==> config.mk <==
export PLATFORM = asap7
export DESIGN_NAME = half_subtractor_flat
export DESIGN_NICKNAME = d
export VERILOG_FILES = /design/src/rtl/half_subtractor_if.sv /design/src/rtl/half_subtractor.sv /design/src/flat_wrapper.sv
export SDC_FILE = /design/constraint.sdc
export NUM_CORES = 1
export LEC_CHECK = 0
export BUFFER_PORTS_ARGS = -buffer_cell BUFx2_ASAP7_75t_R
export CAP_MARGIN = 20
export CORE_ASPECT_RATIO = 0.75
export CORE_MARGIN = 1
export CORE_UTILIZATION = 48
export CORNER = TC
export DETAILED_ROUTE_END_ITERATION = 12
export GPL_TIMING_DRIVEN = 0
export PLACE_DENSITY_LB_ADDON = 0.08
export SYNTH_ARGS = -nofsm -noshare
export SYNTH_HDL_FRONTEND = slang
export SYNTH_SLANG_ARGS = --single-unit
==> constraint.sdc <==
# times in ps, capacitances in fF
create_clock -name clk -period 310 [get_ports clk]
set_clock_uncertainty 5 [all_clocks]
set_input_delay 0 -clock clk [delete_from_list [all_inputs] [get_ports clk]]
set_output_delay 0 -clock clk [all_outputs]
set_load 3 [all_outputs]
==> src/rtl/half_subtractor_if.sv <==
// Operand/result bundle for the half_subtractor leaf primitive.
// master drives operands and control; slave (the subtractor) returns results.
interface half_subtractor_if #(
    parameter int unsigned WIDTH = 1,
    parameter int unsigned CNT_W = 16
);
    logic [WIDTH-1:0] a;
    logic [WIDTH-1:0] b;
    logic             in_valid;
    logic             clr_cnt;
    logic [WIDTH-1:0] diff;
    logic [WIDTH-1:0] bo;
    logic [WIDTH-1:0] diff_q;
    logic [WIDTH-1:0] bo_q;
    logic             out_valid;
    logic [CNT_W-1:0] borrow_cnt;

    modport master (
        output a, b, in_valid, clr_cnt,
        input  diff, bo, diff_q, bo_q, out_valid, borrow_cnt
    );

    modport slave (
        input  a, b, in_valid, clr_cnt,
        output diff, bo, diff_q, bo_q, out_valid, borrow_cnt
    );
endinterface

==> src/rtl/half_subtractor.sv <==
// Bit-parallel half subtractor: combinational diff/borrow per lane, a registered
// copy with a valid pulse, and a saturating count of borrowing lanes.
module half_subtractor #(
    parameter int unsigned WIDTH = 1,
    parameter int unsigned CNT_W = 16
) (
    input logic                clk,
    input logic                rst_n,
    half_subtractor_if.slave   bus
);

    localparam int unsigned POP_W = $clog2(WIDTH + 1);
    localparam int unsigned SUM_W = CNT_W + POP_W;
    localparam logic [SUM_W-1:0] CNT_MAX = {{POP_W{1'b0}}, {CNT_W{1'b1}}};

    logic [WIDTH-1:0] diff_c;
    logic [WIDTH-1:0] bo_c;
    logic [POP_W-1:0] pop_c;
    logic [SUM_W-1:0] sum_c;

    logic [WIDTH-1:0] diff_d,       diff_q;
    logic [WIDTH-1:0] bo_d,         bo_q;
    logic             out_valid_d,  out_valid_q;
    logic [CNT_W-1:0] borrow_cnt_d, borrow_cnt_q;

    // Lane arithmetic and borrow popcount; lanes never interact.
    always_comb begin
        diff_c = bus.a ^ bus.b;
        bo_c   = ~bus.a & bus.b;
        pop_c  = '0;
        for (int unsigned i = 0; i < WIDTH; i++) begin
            pop_c = pop_c + POP_W'(bo_c[i]);
        end
        // Widened sum so the clamp sees the true total rather than a wrapped one.
        sum_c = {{POP_W{1'b0}}, borrow_cnt_q} + {{CNT_W{1'b0}}, pop_c};
    end

    // Next-state for the registered path and the borrow counter.
    always_comb begin
        diff_d       = diff_q;
        bo_d         = bo_q;
        out_valid_d  = 1'b0;
        borrow_cnt_d = borrow_cnt_q;

        if (bus.in_valid) begin
            diff_d      = diff_c;
            bo_d        = bo_c;
            out_valid_d = 1'b1;
        end

        if (bus.clr_cnt) begin
            borrow_cnt_d = '0;
        end else if (bus.in_valid) begin
            if (sum_c > CNT_MAX) begin
                borrow_cnt_d = '1;
            end else begin
                borrow_cnt_d = sum_c[CNT_W-1:0];
            end
        end
    end

    always_ff @(posedge clk or negedge rst_n) begin
        if (!rst_n) begin
            diff_q       <= '0;
            bo_q         <= '0;
            out_valid_q  <= 1'b0;
            borrow_cnt_q <= '0;
        end else begin
            diff_q       <= diff_d;
            bo_q         <= bo_d;
            out_valid_q  <= out_valid_d;
            borrow_cnt_q <= borrow_cnt_d;
        end
    end

    assign bus.diff       = diff_c;
    assign bus.bo         = bo_c;
    assign bus.diff_q     = diff_q;
    assign bus.bo_q       = bo_q;
    assign bus.out_valid  = out_valid_q;
    assign bus.borrow_cnt = borrow_cnt_q;

endmodule

==> src/flat_wrapper.sv <==
// flat-port wrapper written by rule: the top's interface ports become plain ports
module half_subtractor_flat 
#(
    parameter int unsigned WIDTH = 1,
    parameter int unsigned CNT_W = 16
)
  (clk, rst_n, bus_a, bus_b, bus_in_valid, bus_clr_cnt, bus_diff, bus_bo, bus_diff_q, bus_bo_q, bus_out_valid, bus_borrow_cnt);
  half_subtractor_if #(.WIDTH(WIDTH), .CNT_W(CNT_W)) bus_i ();
  input logic clk;
  input logic rst_n;
  input wire logic [$bits(bus_i.a)-1:0] bus_a;
  input wire logic [$bits(bus_i.b)-1:0] bus_b;
  input wire logic [$bits(bus_i.in_valid)-1:0] bus_in_valid;
  input wire logic [$bits(bus_i.clr_cnt)-1:0] bus_clr_cnt;
  output wire logic [$bits(bus_i.diff)-1:0] bus_diff;
  output wire logic [$bits(bus_i.bo)-1:0] bus_bo;
  output wire logic [$bits(bus_i.diff_q)-1:0] bus_diff_q;
  output wire logic [$bits(bus_i.bo_q)-1:0] bus_bo_q;
  output wire logic [$bits(bus_i.out_valid)-1:0] bus_out_valid;
  output wire logic [$bits(bus_i.borrow_cnt)-1:0] bus_borrow_cnt;
  assign bus_i.a = bus_a;
  assign bus_i.b = bus_b;
  assign bus_i.in_valid = bus_in_valid;
  assign bus_i.clr_cnt = bus_clr_cnt;
  assign bus_diff = bus_i.diff;
  assign bus_bo = bus_i.bo;
  assign bus_diff_q = bus_i.diff_q;
  assign bus_bo_q = bus_i.bo_q;
  assign bus_out_valid = bus_i.out_valid;
  assign bus_borrow_cnt = bus_i.borrow_cnt;
  half_subtractor #(.WIDTH(WIDTH), .CNT_W(CNT_W)) u_core (.clk(clk), .rst_n(rst_n), .bus(bus_i));
endmodule
Word-level counts from Yosys, hierarchy flattened
Index checks and enable logic that the tools add are counted.
{"block": "classes", "n_addsub": 1, "mul": 0, "div_mod_pow": 0, "magnitude_cmp": 1, "n_eq_ne": 0, "shift": 0, "muxes": 4, "bitwise_logic": 3, "reduce_logical": 1}
{"operator": "$mux W16", "count": 3}
{"operator": "$add A16 B1 Y17", "count": 1}
{"operator": "$gt A17 B16 Y1 const B", "count": 1}
{"operator": "$reduce_bool A2 Y1", "count": 1}
{"operator": "$and A1 B1 Y1", "count": 1}
{"operator": "$mux W1", "count": 1}
{"operator": "$not A1 Y1", "count": 1}
{"operator": "$xor A1 B1 Y1", "count": 1}
{"block": "word_totals", "register_bits": 19, "latch_bits": 0, "ramBits": 0, "romBits": 0, "inputBits": 6, "out_inout_bits": 21, "word_cells": 14, "mem_count": 0}

Logic depth before layout (Yosys ltp)
Gate-level depths: netlist of run 1.
{"block": "logic_depth", "word_depth": 7, "ltp_mapped": 6, "mapped_depth_nobuf": 5}

Worst setup path before layout of run 1
No wires, ideal clock.
{"block": "synth_timing", "path_type": "register to register", "start": "register u_core.borrow_cnt_q[6] (netlist: u_core.bus.borrow_cnt[6])", "end": "register u_core.borrow_cnt_q[13] (netlist: u_core.bus.borrow_cnt[13])", "setup_ps": 27.4, "t_arrival_ps": 261.5, "t_required_ps": 277.6, "setup_slack_ps": 16.2, "path_stages_with_launch": 7, "path_buffers": 1, "synth_period_minus_slack_ps": 293.8, "cell_sequence": "DFFASRHQNx1 -> OR4x1 -> OR3x1 -> OR4x1 -> BUFx6f -> AND5x1 -> AOI211x1"}
{"block": "synth_between", "elab_chain_len": 5}
{"item": "from (decl)", "line": "half_subtractor.sv:24", "source": "logic [CNT_W-1:0] borrow_cnt_d, borrow_cnt_q;"}
{"item": "from (signal assigned)", "line": "half_subtractor.sv:72", "source": "borrow_cnt_q <= borrow_cnt_d;"}
{"item": "$add A16 B1 Y17 *", "line": "half_subtractor.sv:35", "source": "sum_c = {{POP_W{1'b0}}, borrow_cnt_q} + {{CNT_W{1'b0}}, pop_c};"}
{"item": "$gt A17 B16 Y1", "line": "half_subtractor.sv:54", "source": "if (sum_c > CNT_MAX) begin"}
{"item": "$mux W16 *", "line": "half_subtractor.sv:54"}
{"item": "$mux W16 *", "line": "half_subtractor.sv:53", "source": "end else if (bus.in_valid) begin"}
{"item": "$mux W16 *", "line": "half_subtractor.sv:51", "source": "if (bus.clr_cnt) begin"}
Mark *: on every way between the ends. The rest lies on a longest branch, timed or not. The select of a mux whose other input is x is not followed.
A chain may end at the register's enable or synchronous reset.

Worst setup path after layout of run 1
{"block": "layout_timing", "start": "register u_core.borrow_cnt_q[2] (netlist: u_core.bus.borrow_cnt[2])", "end": "register u_core.borrow_cnt_q[10] (netlist: u_core.bus.borrow_cnt[10])"}
Same word-level chain as after synthesis.

==> results of run 1 <==
## registers in the layout (all words and copies together), names as in the netlist
| name | cells |
|---|---|
| u_core.bus.diff_q | 1 |
| u_core.bus.bo_q | 1 |
| u_core.bus.out_valid | 1 |
| u_core.bus.borrow_cnt | 16 |
## cell families after synthesis
family                 after synthesis
AO/OA/AOI/OAI                       26
XOR/XNOR                             2
buffers and inverters               28
flip-flops                          19
other                                1
AND/OR/NAND/NOR                     42
## repair_timing
item	4_1_cts	5_1_grt
setup buffers	1	7
pin swaps	0	2
hold buffers	15	0
endpoints found under the setup margin	3	12
hold endpoints to repair	38	0
## power by group through the flow
| stage | Clock, mW | Sequential (mW) | Combinational, mW |
|---|---|---|---|
| floorplan | 0 | 0.0466 | 0.0113 |
| global placement | 0 | 0.0468 | 0.0174 |
| detailed placement | 0 | 0.0468 | 0.0177 |
| CTS | 0.0362 | 0.0453 | 0.0205 |
| global route | 0.0377 | 0.0453 | 0.0224 |
| finish | 0.0355 | 0.0452 | 0.0212 |
## per-stage QoR
step | instance area [µm²] | std cells | power (mW) | setup slack [ps]
after floorplan | 17.3 | 136 | 0.0580 | 16.2
after global placement | 20.3 | 198 | 0.0642 | 4.79
after detailed placement | 20.3 | 198 | 0.0645 | 2.71
after CTS | 21.7 | 218 | 0.102 | 2.28
after global routing | 22.3 | 225 | 0.105 | -2.06
final | 22.3 | 225 | 0.102 | 4.32
## cell usage after synthesis (3+ instances only)
cell type,number,area share [%]
NAND2x1,5,2.6
AO21x1,5,2.6
NOR2x1,5,2.6
AOI21x1,3,2.1
DFFASRHQNx1,19,44
OR4x1,10,6.2
OR3x1,7,3.7
OR5x1,4,2.8
AOI221x1,3,3.7
BUFx2,3,1.3
AOI211x1,4,4.2
OAI21x1,4,2.8
INVx1,24,6.4
OA211x2,4,2.8
## cell usage in the layout, fill, tap and decap left out, drive strengths merged
cell type and n:
BUF 57, INV 24, DFFASRHQN 19, TIEHI 19, OR4 10, OR3 7, NOR2 5, NAND2 5
AO21 5, OR5 4, OAI21 4, AOI211 4, OA211 4, AOI221 3, AOI21 3, AND2 3
OR2 2, OA21 2, AND3 2, XOR2 1, XNOR2 1, AND5 1, NOR3 1, NAND3 1
AO32 1, AND4 1
## cell type report
type / count / area [µm²]
fillers: 175 / 10.2
multi-input cells: 70 / 7.86
flip-flops and latches: 19 / 7.20
repair buffers: 49 / 3.69
inverters: 24 / 1.05
well taps: 36 / 1.05
tie cells: 19 / 0.831
plain buffers: 4 / 0.365
clock buffers: 4 / 0.292
## per-layer routing
| layer | wire (µm) | track usage [%] |
|---|---|---|
| M3 | 172 | 14.2 |
| M4 | 27 | 2.78 |
| M7 | 0 | 0 |
| M2 | 130 | 14.8 |
| M5 | 12 | 2.14 |
| M6 | 0 | 0 |
## final timing paths
check / from / endpoint / slack (ps) / cells past startpoint
setup / recovery: u_core.bus.borrow_cnt[2] / u_core.bus.borrow_cnt[10] / 4 / 6
hold / removal: bus_clr_cnt / u_core.bus.borrow_cnt[15] / 6 / 4
setup reg to reg: u_core.bus.borrow_cnt[2] / u_core.bus.borrow_cnt[10] / 4 / 6
hold reg to reg: u_core.bus.bo_q / u_core.bus.bo_q / 51 / 1
max in group asynchronous: rst_n / u_core.bus.borrow_cnt[8] / 261 / 5
min in group asynchronous: rst_n / u_core.bus.borrow_cnt[2] / 13 / 5
## worst min-delay path, delay by kind of cell
family | cells | cell delay, ps
buffers and inverters | 3 | 62
AOI/OAI and AO/OA | 1 | 13
==> impl_metrics.json, run 1 <==
{
  "finalCoreUtilization_pct": 68.6,
  "num_vias": 1369,
  "ant_nets": 0,
  "drive_gt1_share_pct": 37.0,
  "peakVddDrop_v": 0.00116,
  "hpwlAfterDp_um": 243,
  "period_minus_slack_ps": 306,
  "dr.pass1.iters": 3,
  "power_leakage_nw": 16.7,
  "pwr-share-clk_pct": 34.8,
  "worst_setup_path_end_kind": "flop",
  "cp_slowest_cell": "DFFASRHQNx1",
  "numCtsBuffers": 3,
  "clkSinkCount": 19,
  "syn_inst": 118,
  "diodes": 0,
  "period_share_pct": 98.6,
  "clk_pin_slew_ps": 33,
  "htree_levels": 1,
  "clock_latency_ps": 46,
  "post_synth_num_cell_types": 28,
  "die_width_um": 8.77,
  "synth_seq_cells": 19,
  "setup_tns_ps": 0,
  "powerDensity_nw_per_um2": 4570,
  "cp.arrival_ps": 330,
  "startpoint_type": "flop",
  "clockBufferDepth": 2,
  "crit_family": "simple AND/OR/NAND/NOR gates",
  "nets": 196,
  "cts_root_buf": "BUFx2",
  "share_seq_of_total_power_pct": 44.3,
  "grt_start_max_net_pins": 20,
  "cts-resized-gates": 0,
  "crit_required_ps": 334,
  "hold_viol_final": 0,
  "drv_cap": 0,
  "start_util_pct": 50.8,
  "grt_pass1_wl_um": 544,
  "status": "completed",
  "synthXorXnorAreaFrac_pct": 1.94,
  "vias_per_cell": 6.08,
  "synth_compound_area_share_pct": 20.3,
  "relSlewSlack_pct": 74.6,
  "drt_iter0_markers": 46,
  "ys_warn_count": 1,
  "chipHeight_um": 7.08,
  "synth-simple-area-share_pct": 25.3,
  "gp_congestion": 0.489,
  "ys_seq_area_share_pct": 43.6,
  "critical_path_class": "reg -> reg",
  "netlist_area_um2": 16.5,
  "drv_slew": 0,
  "die_area_um2": 62.1,
  "tritoncts": "done",
  "timing.critical_path.mode_cell": "OR3x1",
  "hold_ws_ps": 5.75,
  "comb_power_share_pct": 20.8,
  "track_usage_pct": 6.94,
  "synthAdderAreaFrac_pct": 0,
  "crit_fanout": 10,
  "pin_count": 27,
  "port_buffers": 26,
  "gr-total-overflow": 0,
  "worst_pin_slew_ps": 81.2,
  "drt_wl_total_um": 342,
  "first_global_vias": 1255,
  "syn2layout_area_growth_pct": 35.2,
  "drc": 0,
  "switchingPower_mw": 0.0364,
  "synthFlopType": "DFFASRHQNx1",
  "switching_share_pct": 35.6,
  "async_flop_share_pct": 100,
  "core_area_um2": 32.5,
  "internal_power_mw": 0.0656,
  "finalSetupViolCount": 0,
  "worst-path-buf-inv": 1,
  "path_cells": "OR3x1, OR3x1, OR4x1, BUFx6f, AO32x1, NOR2x1",
  "hold_path_class": "in -> reg",
  "synth_comb_area_leader": "simple AND/OR/NAND/NOR gates",
  "slowest_delay_ps": 77,
  "rows": 18,
  "avgSynthCellArea_um2": 0.140,
  "fmax_mhz": 3270,
  "wire_per_inst_um": 1.52
}
(Power assumes the default switching activity.)
==> inputs of run 2 (changes only) <==
--- a/config.mk
+++ b/config.mk
@@ -12,7 +12,6 @@
 export CORE_UTILIZATION = 48
 export CORNER = TC
 export DETAILED_ROUTE_END_ITERATION = 12
-export GPL_TIMING_DRIVEN = 0
 export PLACE_DENSITY_LB_ADDON = 0.08
 export SYNTH_ARGS = -nofsm -noshare
 export SYNTH_HDL_FRONTEND = slang
==> constraint.sdc (replaced) <==
# times in ps, capacitances in fF
create_clock -name clk -period 360 [get_ports clk]
set_clock_uncertainty 5 [all_clocks]
set_input_delay 0 -clock clk [delete_from_list [all_inputs] [get_ports clk]]
set_output_delay 0 -clock clk [all_outputs]
set_load 3 [all_outputs]
==> run 2 against run 1 <==
Fmax shrank 6.9%. Via count shrank 4.1%. Worst hold slack lost 3.7 ps. Non-clock buffer count shrank 13. Core utilization shrank 3.4 points. Largest power group unchanged.
==> impl_metrics.json, run 2 (synthesis gave the netlist of run 1 again) <==
{
  "status": "completed",
  "tritoncts": "done",
  "worst_setup_path_end_kind": "flop",
  "wl_m4_um": 42,
  "vias_per_cell": 6.19,
  "share_seq_of_total_power_pct": 45.3,
  "setup_tns_ps": 0,
  "peakVddDrop_v": 0.00107,
  "internal_power_mw": 0.0555,
  "drt_iter0_markers": 33,
  "final_design_area_no_fill_um2": 21.2,
  "grt_start_max_net_pins": 20,
  "cts_root_buf": "BUFx2",
  "startpoint_type": "flop",
  "rows": 18,
  "wl_m3_um": 152,
  "hpwlAfterDp_um": 241,
  "mostFrequentLayoutCells": "BUFx2, INVx1, DFFASRHQNx1, TIEHIx1, OR4x1",
  "wire_per_inst_um": 1.56,
  "numCtsBuffers": 3,
  "rsz0062_at_grt": "no",
  "drive_gt1_share_pct": 32.4,
  "drc": 0,
  "clk_pin_slew_ps": 33,
  "drv_slew": 0,
  "htree_levels": 1,
  "port_buffers": 26,
  "layout.cells.non_filler": 212,
  "worst_pin_slew_ps": 128,
  "clkSinkCount": 19,
  "period_share_pct": 91.2,
  "clock_latency_ps": 46,
  "largest_reg_flops": 16,
  "hold_buffers": 13,
  "finalSetupViolCount": 0,
  "period_minus_slack_ps": 328,
  "die_width_um": 8.77,
  "clockBufferDepth": 2,
  "grt_pass1_wl_um": 550,
  "timing.critical_path.mode_cell": "OR4x1",
  "place_ws_ps": 36.9,
  "cts-resized-gates": 0,
  "pin_count": 27,
  "place_area_um2": 20.0,
  "chipHeight_um": 7.08,
  "crit_required_ps": 385,
  "final_common_cell": "BUFx2",
  "power_leakage_nw": 14.5,
  "critical_path_class": "reg -> reg",
  "cp.arrival_ps": 353,
  "crit_fanout": 10,
  "ant_nets": 0,
  "gr-total-overflow": 0,
  "dr.pass1.iters": 2,
  "syn2layout_area_growth_pct": 28.4,
  "comb_power_share_pct": 19.7,
  "slowest_delay_ps": 79,
  "powerDensity_nw_per_um2": 4060,
  "first_global_vias": 1198,
  "wl_m2_um": 124,
  "drt_wl_total_um": 331,
  "drv_cap": 0,
  "fmax_mhz": 3050,
  "hold_path_class": "in -> reg",
  "die_area_um2": 62.1,
  "switchingPower_mw": 0.0306,
  "nets": 183,
  "cts_setup_buffers": 0,
  "diodes": 0,
  "num_vias": 1313,
  "worst_slack_ps": 31.7,
  "track_usage_pct": 6.97,
  "path_cells": "OR4x1, OR3x1, OR4x1, NAND2x1, OA211x2",
  "gp_congestion": 0.481,
  "pwr-share-clk_pct": 35.0,
  "placed_cells": 195,
  "cp_slowest_cell": "DFFASRHQNx1",
  "start_util_pct": 50.8,
  "core_area_um2": 32.5,
  "switching_share_pct": 35.5,
  "relSlewSlack_pct": 60.1,
  "hold_viol_final": 0
}
run 2: stage by stage:
step | power [mW] | utilization [%] | hold WS [ps]
floorplan | 0.0499 | - | -26.2
global placement | 0.0548 | 61.4 | 9.48
detailed placement | 0.0549 | 61.4 | 10.0
CTS | 0.0868 | 65.2 | 1.78
global route | 0.0898 | 65.2 | 1.77
finish | 0.0861 | 65.2 | 2.05
run 2: final timing paths:
kind                       slack (ps)                        to  depth (start not counted)                     start
setup / recovery                   32  u_core.bus.borrow_cnt[3]                          5  u_core.bus.borrow_cnt[8]
hold / removal                      2      u_core.bus.out_valid                          3              bus_in_valid
setup reg to reg                   32  u_core.bus.borrow_cnt[3]                          5  u_core.bus.borrow_cnt[8]
hold reg to reg                    50           u_core.bus.bo_q                          1           u_core.bus.bo_q
max in group asynchronous         309  u_core.bus.borrow_cnt[8]                          5                     rst_n
min in group asynchronous          16  u_core.bus.borrow_cnt[3]                          5                     rst_n
run 2: critical path, delay by kind of cell (launching register included):
| kind | cells | cell delay [ps] |
|---|---|---|
| and+or+nand+nor | 4 | 194 |
| DFF | 1 | 79 |
| AOI/OAI and AO/OA | 1 | 33 |
run 2: power groups by stage:
| stage | registers (mW) | clock network, mW | logic (mW) |
|---|---|---|---|
| CTS | 0.0390 | 0.0308 | 0.0170 |
| global placement | 0.0403 | 0 | 0.0146 |
| finish | 0.0390 | 0.0301 | 0.0170 |
| floorplan | 0.0401 | 0 | 0.00977 |
| detailed placement | 0.0403 | 0 | 0.0146 |
| global route | 0.0391 | 0.0327 | 0.0180 |
run 2: cell type report:
cell class              count  area (µm²)
tie cells                  19       0.831
fillers                   186        11.3
well taps                  36        1.05
flip-flops and latches     19        7.20
multi-input cells          70        7.86
repair buffers             40        2.93
inverters                  24        1.05
clock buffers               4       0.292
run 2: layer usage:
metal	GRT usage (%)	up-vias	part of all wire, %
M5	1.99	0	3.6
M6	0	0	0
M3	12.5	90	46
M4	3.18	19	13
M1	-	511	-
M2	16.7	693	37
M7	0	-	0
==> inputs of run 3 (changes only) <==
--- a/config.mk
+++ b/config.mk
@@ -5,7 +5,7 @@
 export SDC_FILE = /design/constraint.sdc
 export NUM_CORES = 1
 export LEC_CHECK = 0
-export BUFFER_PORTS_ARGS = -buffer_cell BUFx2_ASAP7_75t_R
+export BUFFER_PORTS_ARGS = -buffer_cell BUFx4_ASAP7_75t_R
 export CAP_MARGIN = 20
 export CORE_ASPECT_RATIO = 0.75
 export CORE_MARGIN = 1
==> run 3 against run 2 <==
Worst hold slack improved by 0.89 ps. Global-route usage about the same. First-iteration DRC count grew 6.1%. Critical endpoint unchanged.
==> impl_metrics.json, run 3 (synthesis gave the netlist of run 1 again) <==
{
  "status": "completed",
  "grt_pass1_wl_um": 555,
  "setup_tns_ps": 0,
  "gp_congestion": 0.481,
  "place_ws_ps": 35.7,
  "cts_root_buf": "BUFx2",
  "crit_fanout": 10,
  "chipHeight_um": 7.08,
  "start_util_pct": 50.8,
  "numCtsBuffers": 3,
  "share_seq_of_total_power_pct": 44.7,
  "pwr-share-clk_pct": 34.4,
  "grt_start_max_net_pins": 20,
  "vias_per_cell": 6.26,
  "power_leakage_nw": 16.4,
  "ant_nets": 0,
  "first_global_vias": 1223,
  "gr-total-overflow": 0,
  "internal_power_mw": 0.0569,
  "powerDensity_nw_per_um2": 4000,
  "switchingPower_mw": 0.0304,
  "drc": 0,
  "cp_slowest_cell": "DFFASRHQNx1",
  "crit_required_ps": 384,
  "finalSetupViolCount": 0,
  "dr.pass1.iters": 4,
  "hold_buffers": 11,
  "multi_input_area_um2": 7.86,
  "clock_latency_ps": 46,
  "nets": 181,
  "rrSetupSlack_ps": 32,
  "worst_pin_slew_ps": 127,
  "num_vias": 1314,
  "rows": 18,
  "drv_slew": 0,
  "min_from": "bus_in_valid",
  "comb_power_share_pct": 20.9,
  "diodes": 0,
  "cts_setup_buffers": 0,
  "r2r-end": "u_core.bus.borrow_cnt[3]",
  "core_area_um2": 32.5,
  "relSlewSlack_pct": 60.4,
  "cts-resized-gates": 0,
  "fillCellCount": 183,
  "cp.arrival_ps": 352,
  "rr_worst_depth": 5,
  "r2r-start": "u_core.bus.borrow_cnt[8]",
  "path_cells": "OR4x1, OR3x1, OR4x1, NAND2x1, OA211x2",
  "clockBufferDepth": 2,
  "hpwlAfterDp_um": 249,
  "final_common_cell": "BUFx4",
  "wire_per_inst_um": 1.58,
  "period_minus_slack_ps": 328,
  "worst_slack_ps": 32.0,
  "hold_path_class": "in -> reg",
  "startpoint_type": "flop",
  "drive_gt1_share_pct": 31.6,
  "clkSinkCount": 19,
  "htree_levels": 1,
  "worstSetupStartpoint": "u_core.bus.borrow_cnt[8]",
  "peakVddDrop_v": 0.00154,
  "switching_share_pct": 34.8,
  "pin_count": 27,
  "tritoncts": "done",
  "crit_end": "u_core.bus.borrow_cnt[3]",
  "largest_reg_flops": 16,
  "clk_pin_slew_ps": 33,
  "finalCoreUtilization_pct": 67.1,
  "port_buffers": 26,
  "power_mw": 0.0873,
  "rsz0062_at_grt": "no",
  "slowest_delay_ps": 79,
  "die_width_um": 8.77,
  "mostFrequentLayoutCells": "BUFx4, INVx1, DFFASRHQNx1, TIEHIx1, BUFx2",
  "die_area_um2": 62.1,
  "drt_wl_total_um": 332,
  "track_usage_pct": 7.00,
  "critical_path_class": "reg -> reg",
  "drv_cap": 0,
  "worst_setup_path_end_kind": "flop",
  "syn2layout_area_growth_pct": 32.1,
  "drt_iter0_markers": 35,
  "timing.critical_path.mode_cell": "OR4x1",
  "period_share_pct": 91.1,
  "hold_viol_final": 0,
  "fmax_mhz": 3050,
  "seqCellArea_um2": 7.20
}
run 3: cell types whose count changed in the layout (fill, tap and decap cells not counted):
cell	previous run	this run
BUFx2	43	15
BUFx4	0	26
run 3: per-layer routing:
layer / GRT usage, % / vias to the layer above / wire length [µm]
M7: 0 / - / 0
M6: 0 / 0 / 0
M5: 1.92 / 0 / 11
M4: 2.85 / 19 / 41
M3: 13.3 / 104 / 153
M2: 16.3 / 684 / 125
M1: - / 507 / -
run 3: worst min-delay path by stage:
| stage | cells after the start | endpoint | slack (ps) |
|---|---|---|---|
| 2_1_floorplan | 0 | u_core.bus.bo_q | -26 |
| 3_3_place_gp | 1 | u_core.bus.out_valid | 5 |
| 3_5_place_dp | 1 | u_core.bus.out_valid | 5 |
| 4_1_cts | 3 | u_core.bus.out_valid | 3 |
| 5_1_grt | 3 | u_core.bus.out_valid | 2 |
| 6_report | 3 | u_core.bus.out_valid | 3 |
run 3: per-stage QoR:
step / std cells / instance area [µm²] / hold WS [ps]
after floorplan: 136 / 17.3 / -26.2
after global placement: 195 / 20.7 / 4.69
after detailed placement: 195 / 20.7 / 4.88
after CTS: 210 / 21.8 / 2.69
after global routing: 210 / 21.8 / 1.68
final: 210 / 21.8 / 2.94
run 3: final cells by class:
| type | count | area share [%] |
|---|---|---|
| Multi-Input combinational cell | 70 | 36.0 |
| Sequential cell | 19 | 33.0 |
| Timing Repair Buffer | 38 | 16.2 |
| Inverter | 24 | 4.81 |
| Tap cell | 36 | 4.81 |
| Tie cell | 19 | 3.81 |
| Clock buffer | 4 | 1.34 |
run 3: power by group through the flow:
stage	Sequential [mW]	Combinational (mW)	Clock, mW
after floorplan	0.0401	0.00977	0
after global placement	0.0403	0.0162	0
after detailed placement	0.0403	0.0163	0
after CTS	0.0390	0.0183	0.0306
after global routing	0.0391	0.0193	0.0325
final	0.0390	0.0182	0.0301
run 3: worst max-delay path: cells and delay by family, from the launching register on:
family | cells | cell delay [ps]
flops | 1 | 79
simple gates | 4 | 195
compound gates | 1 | 32
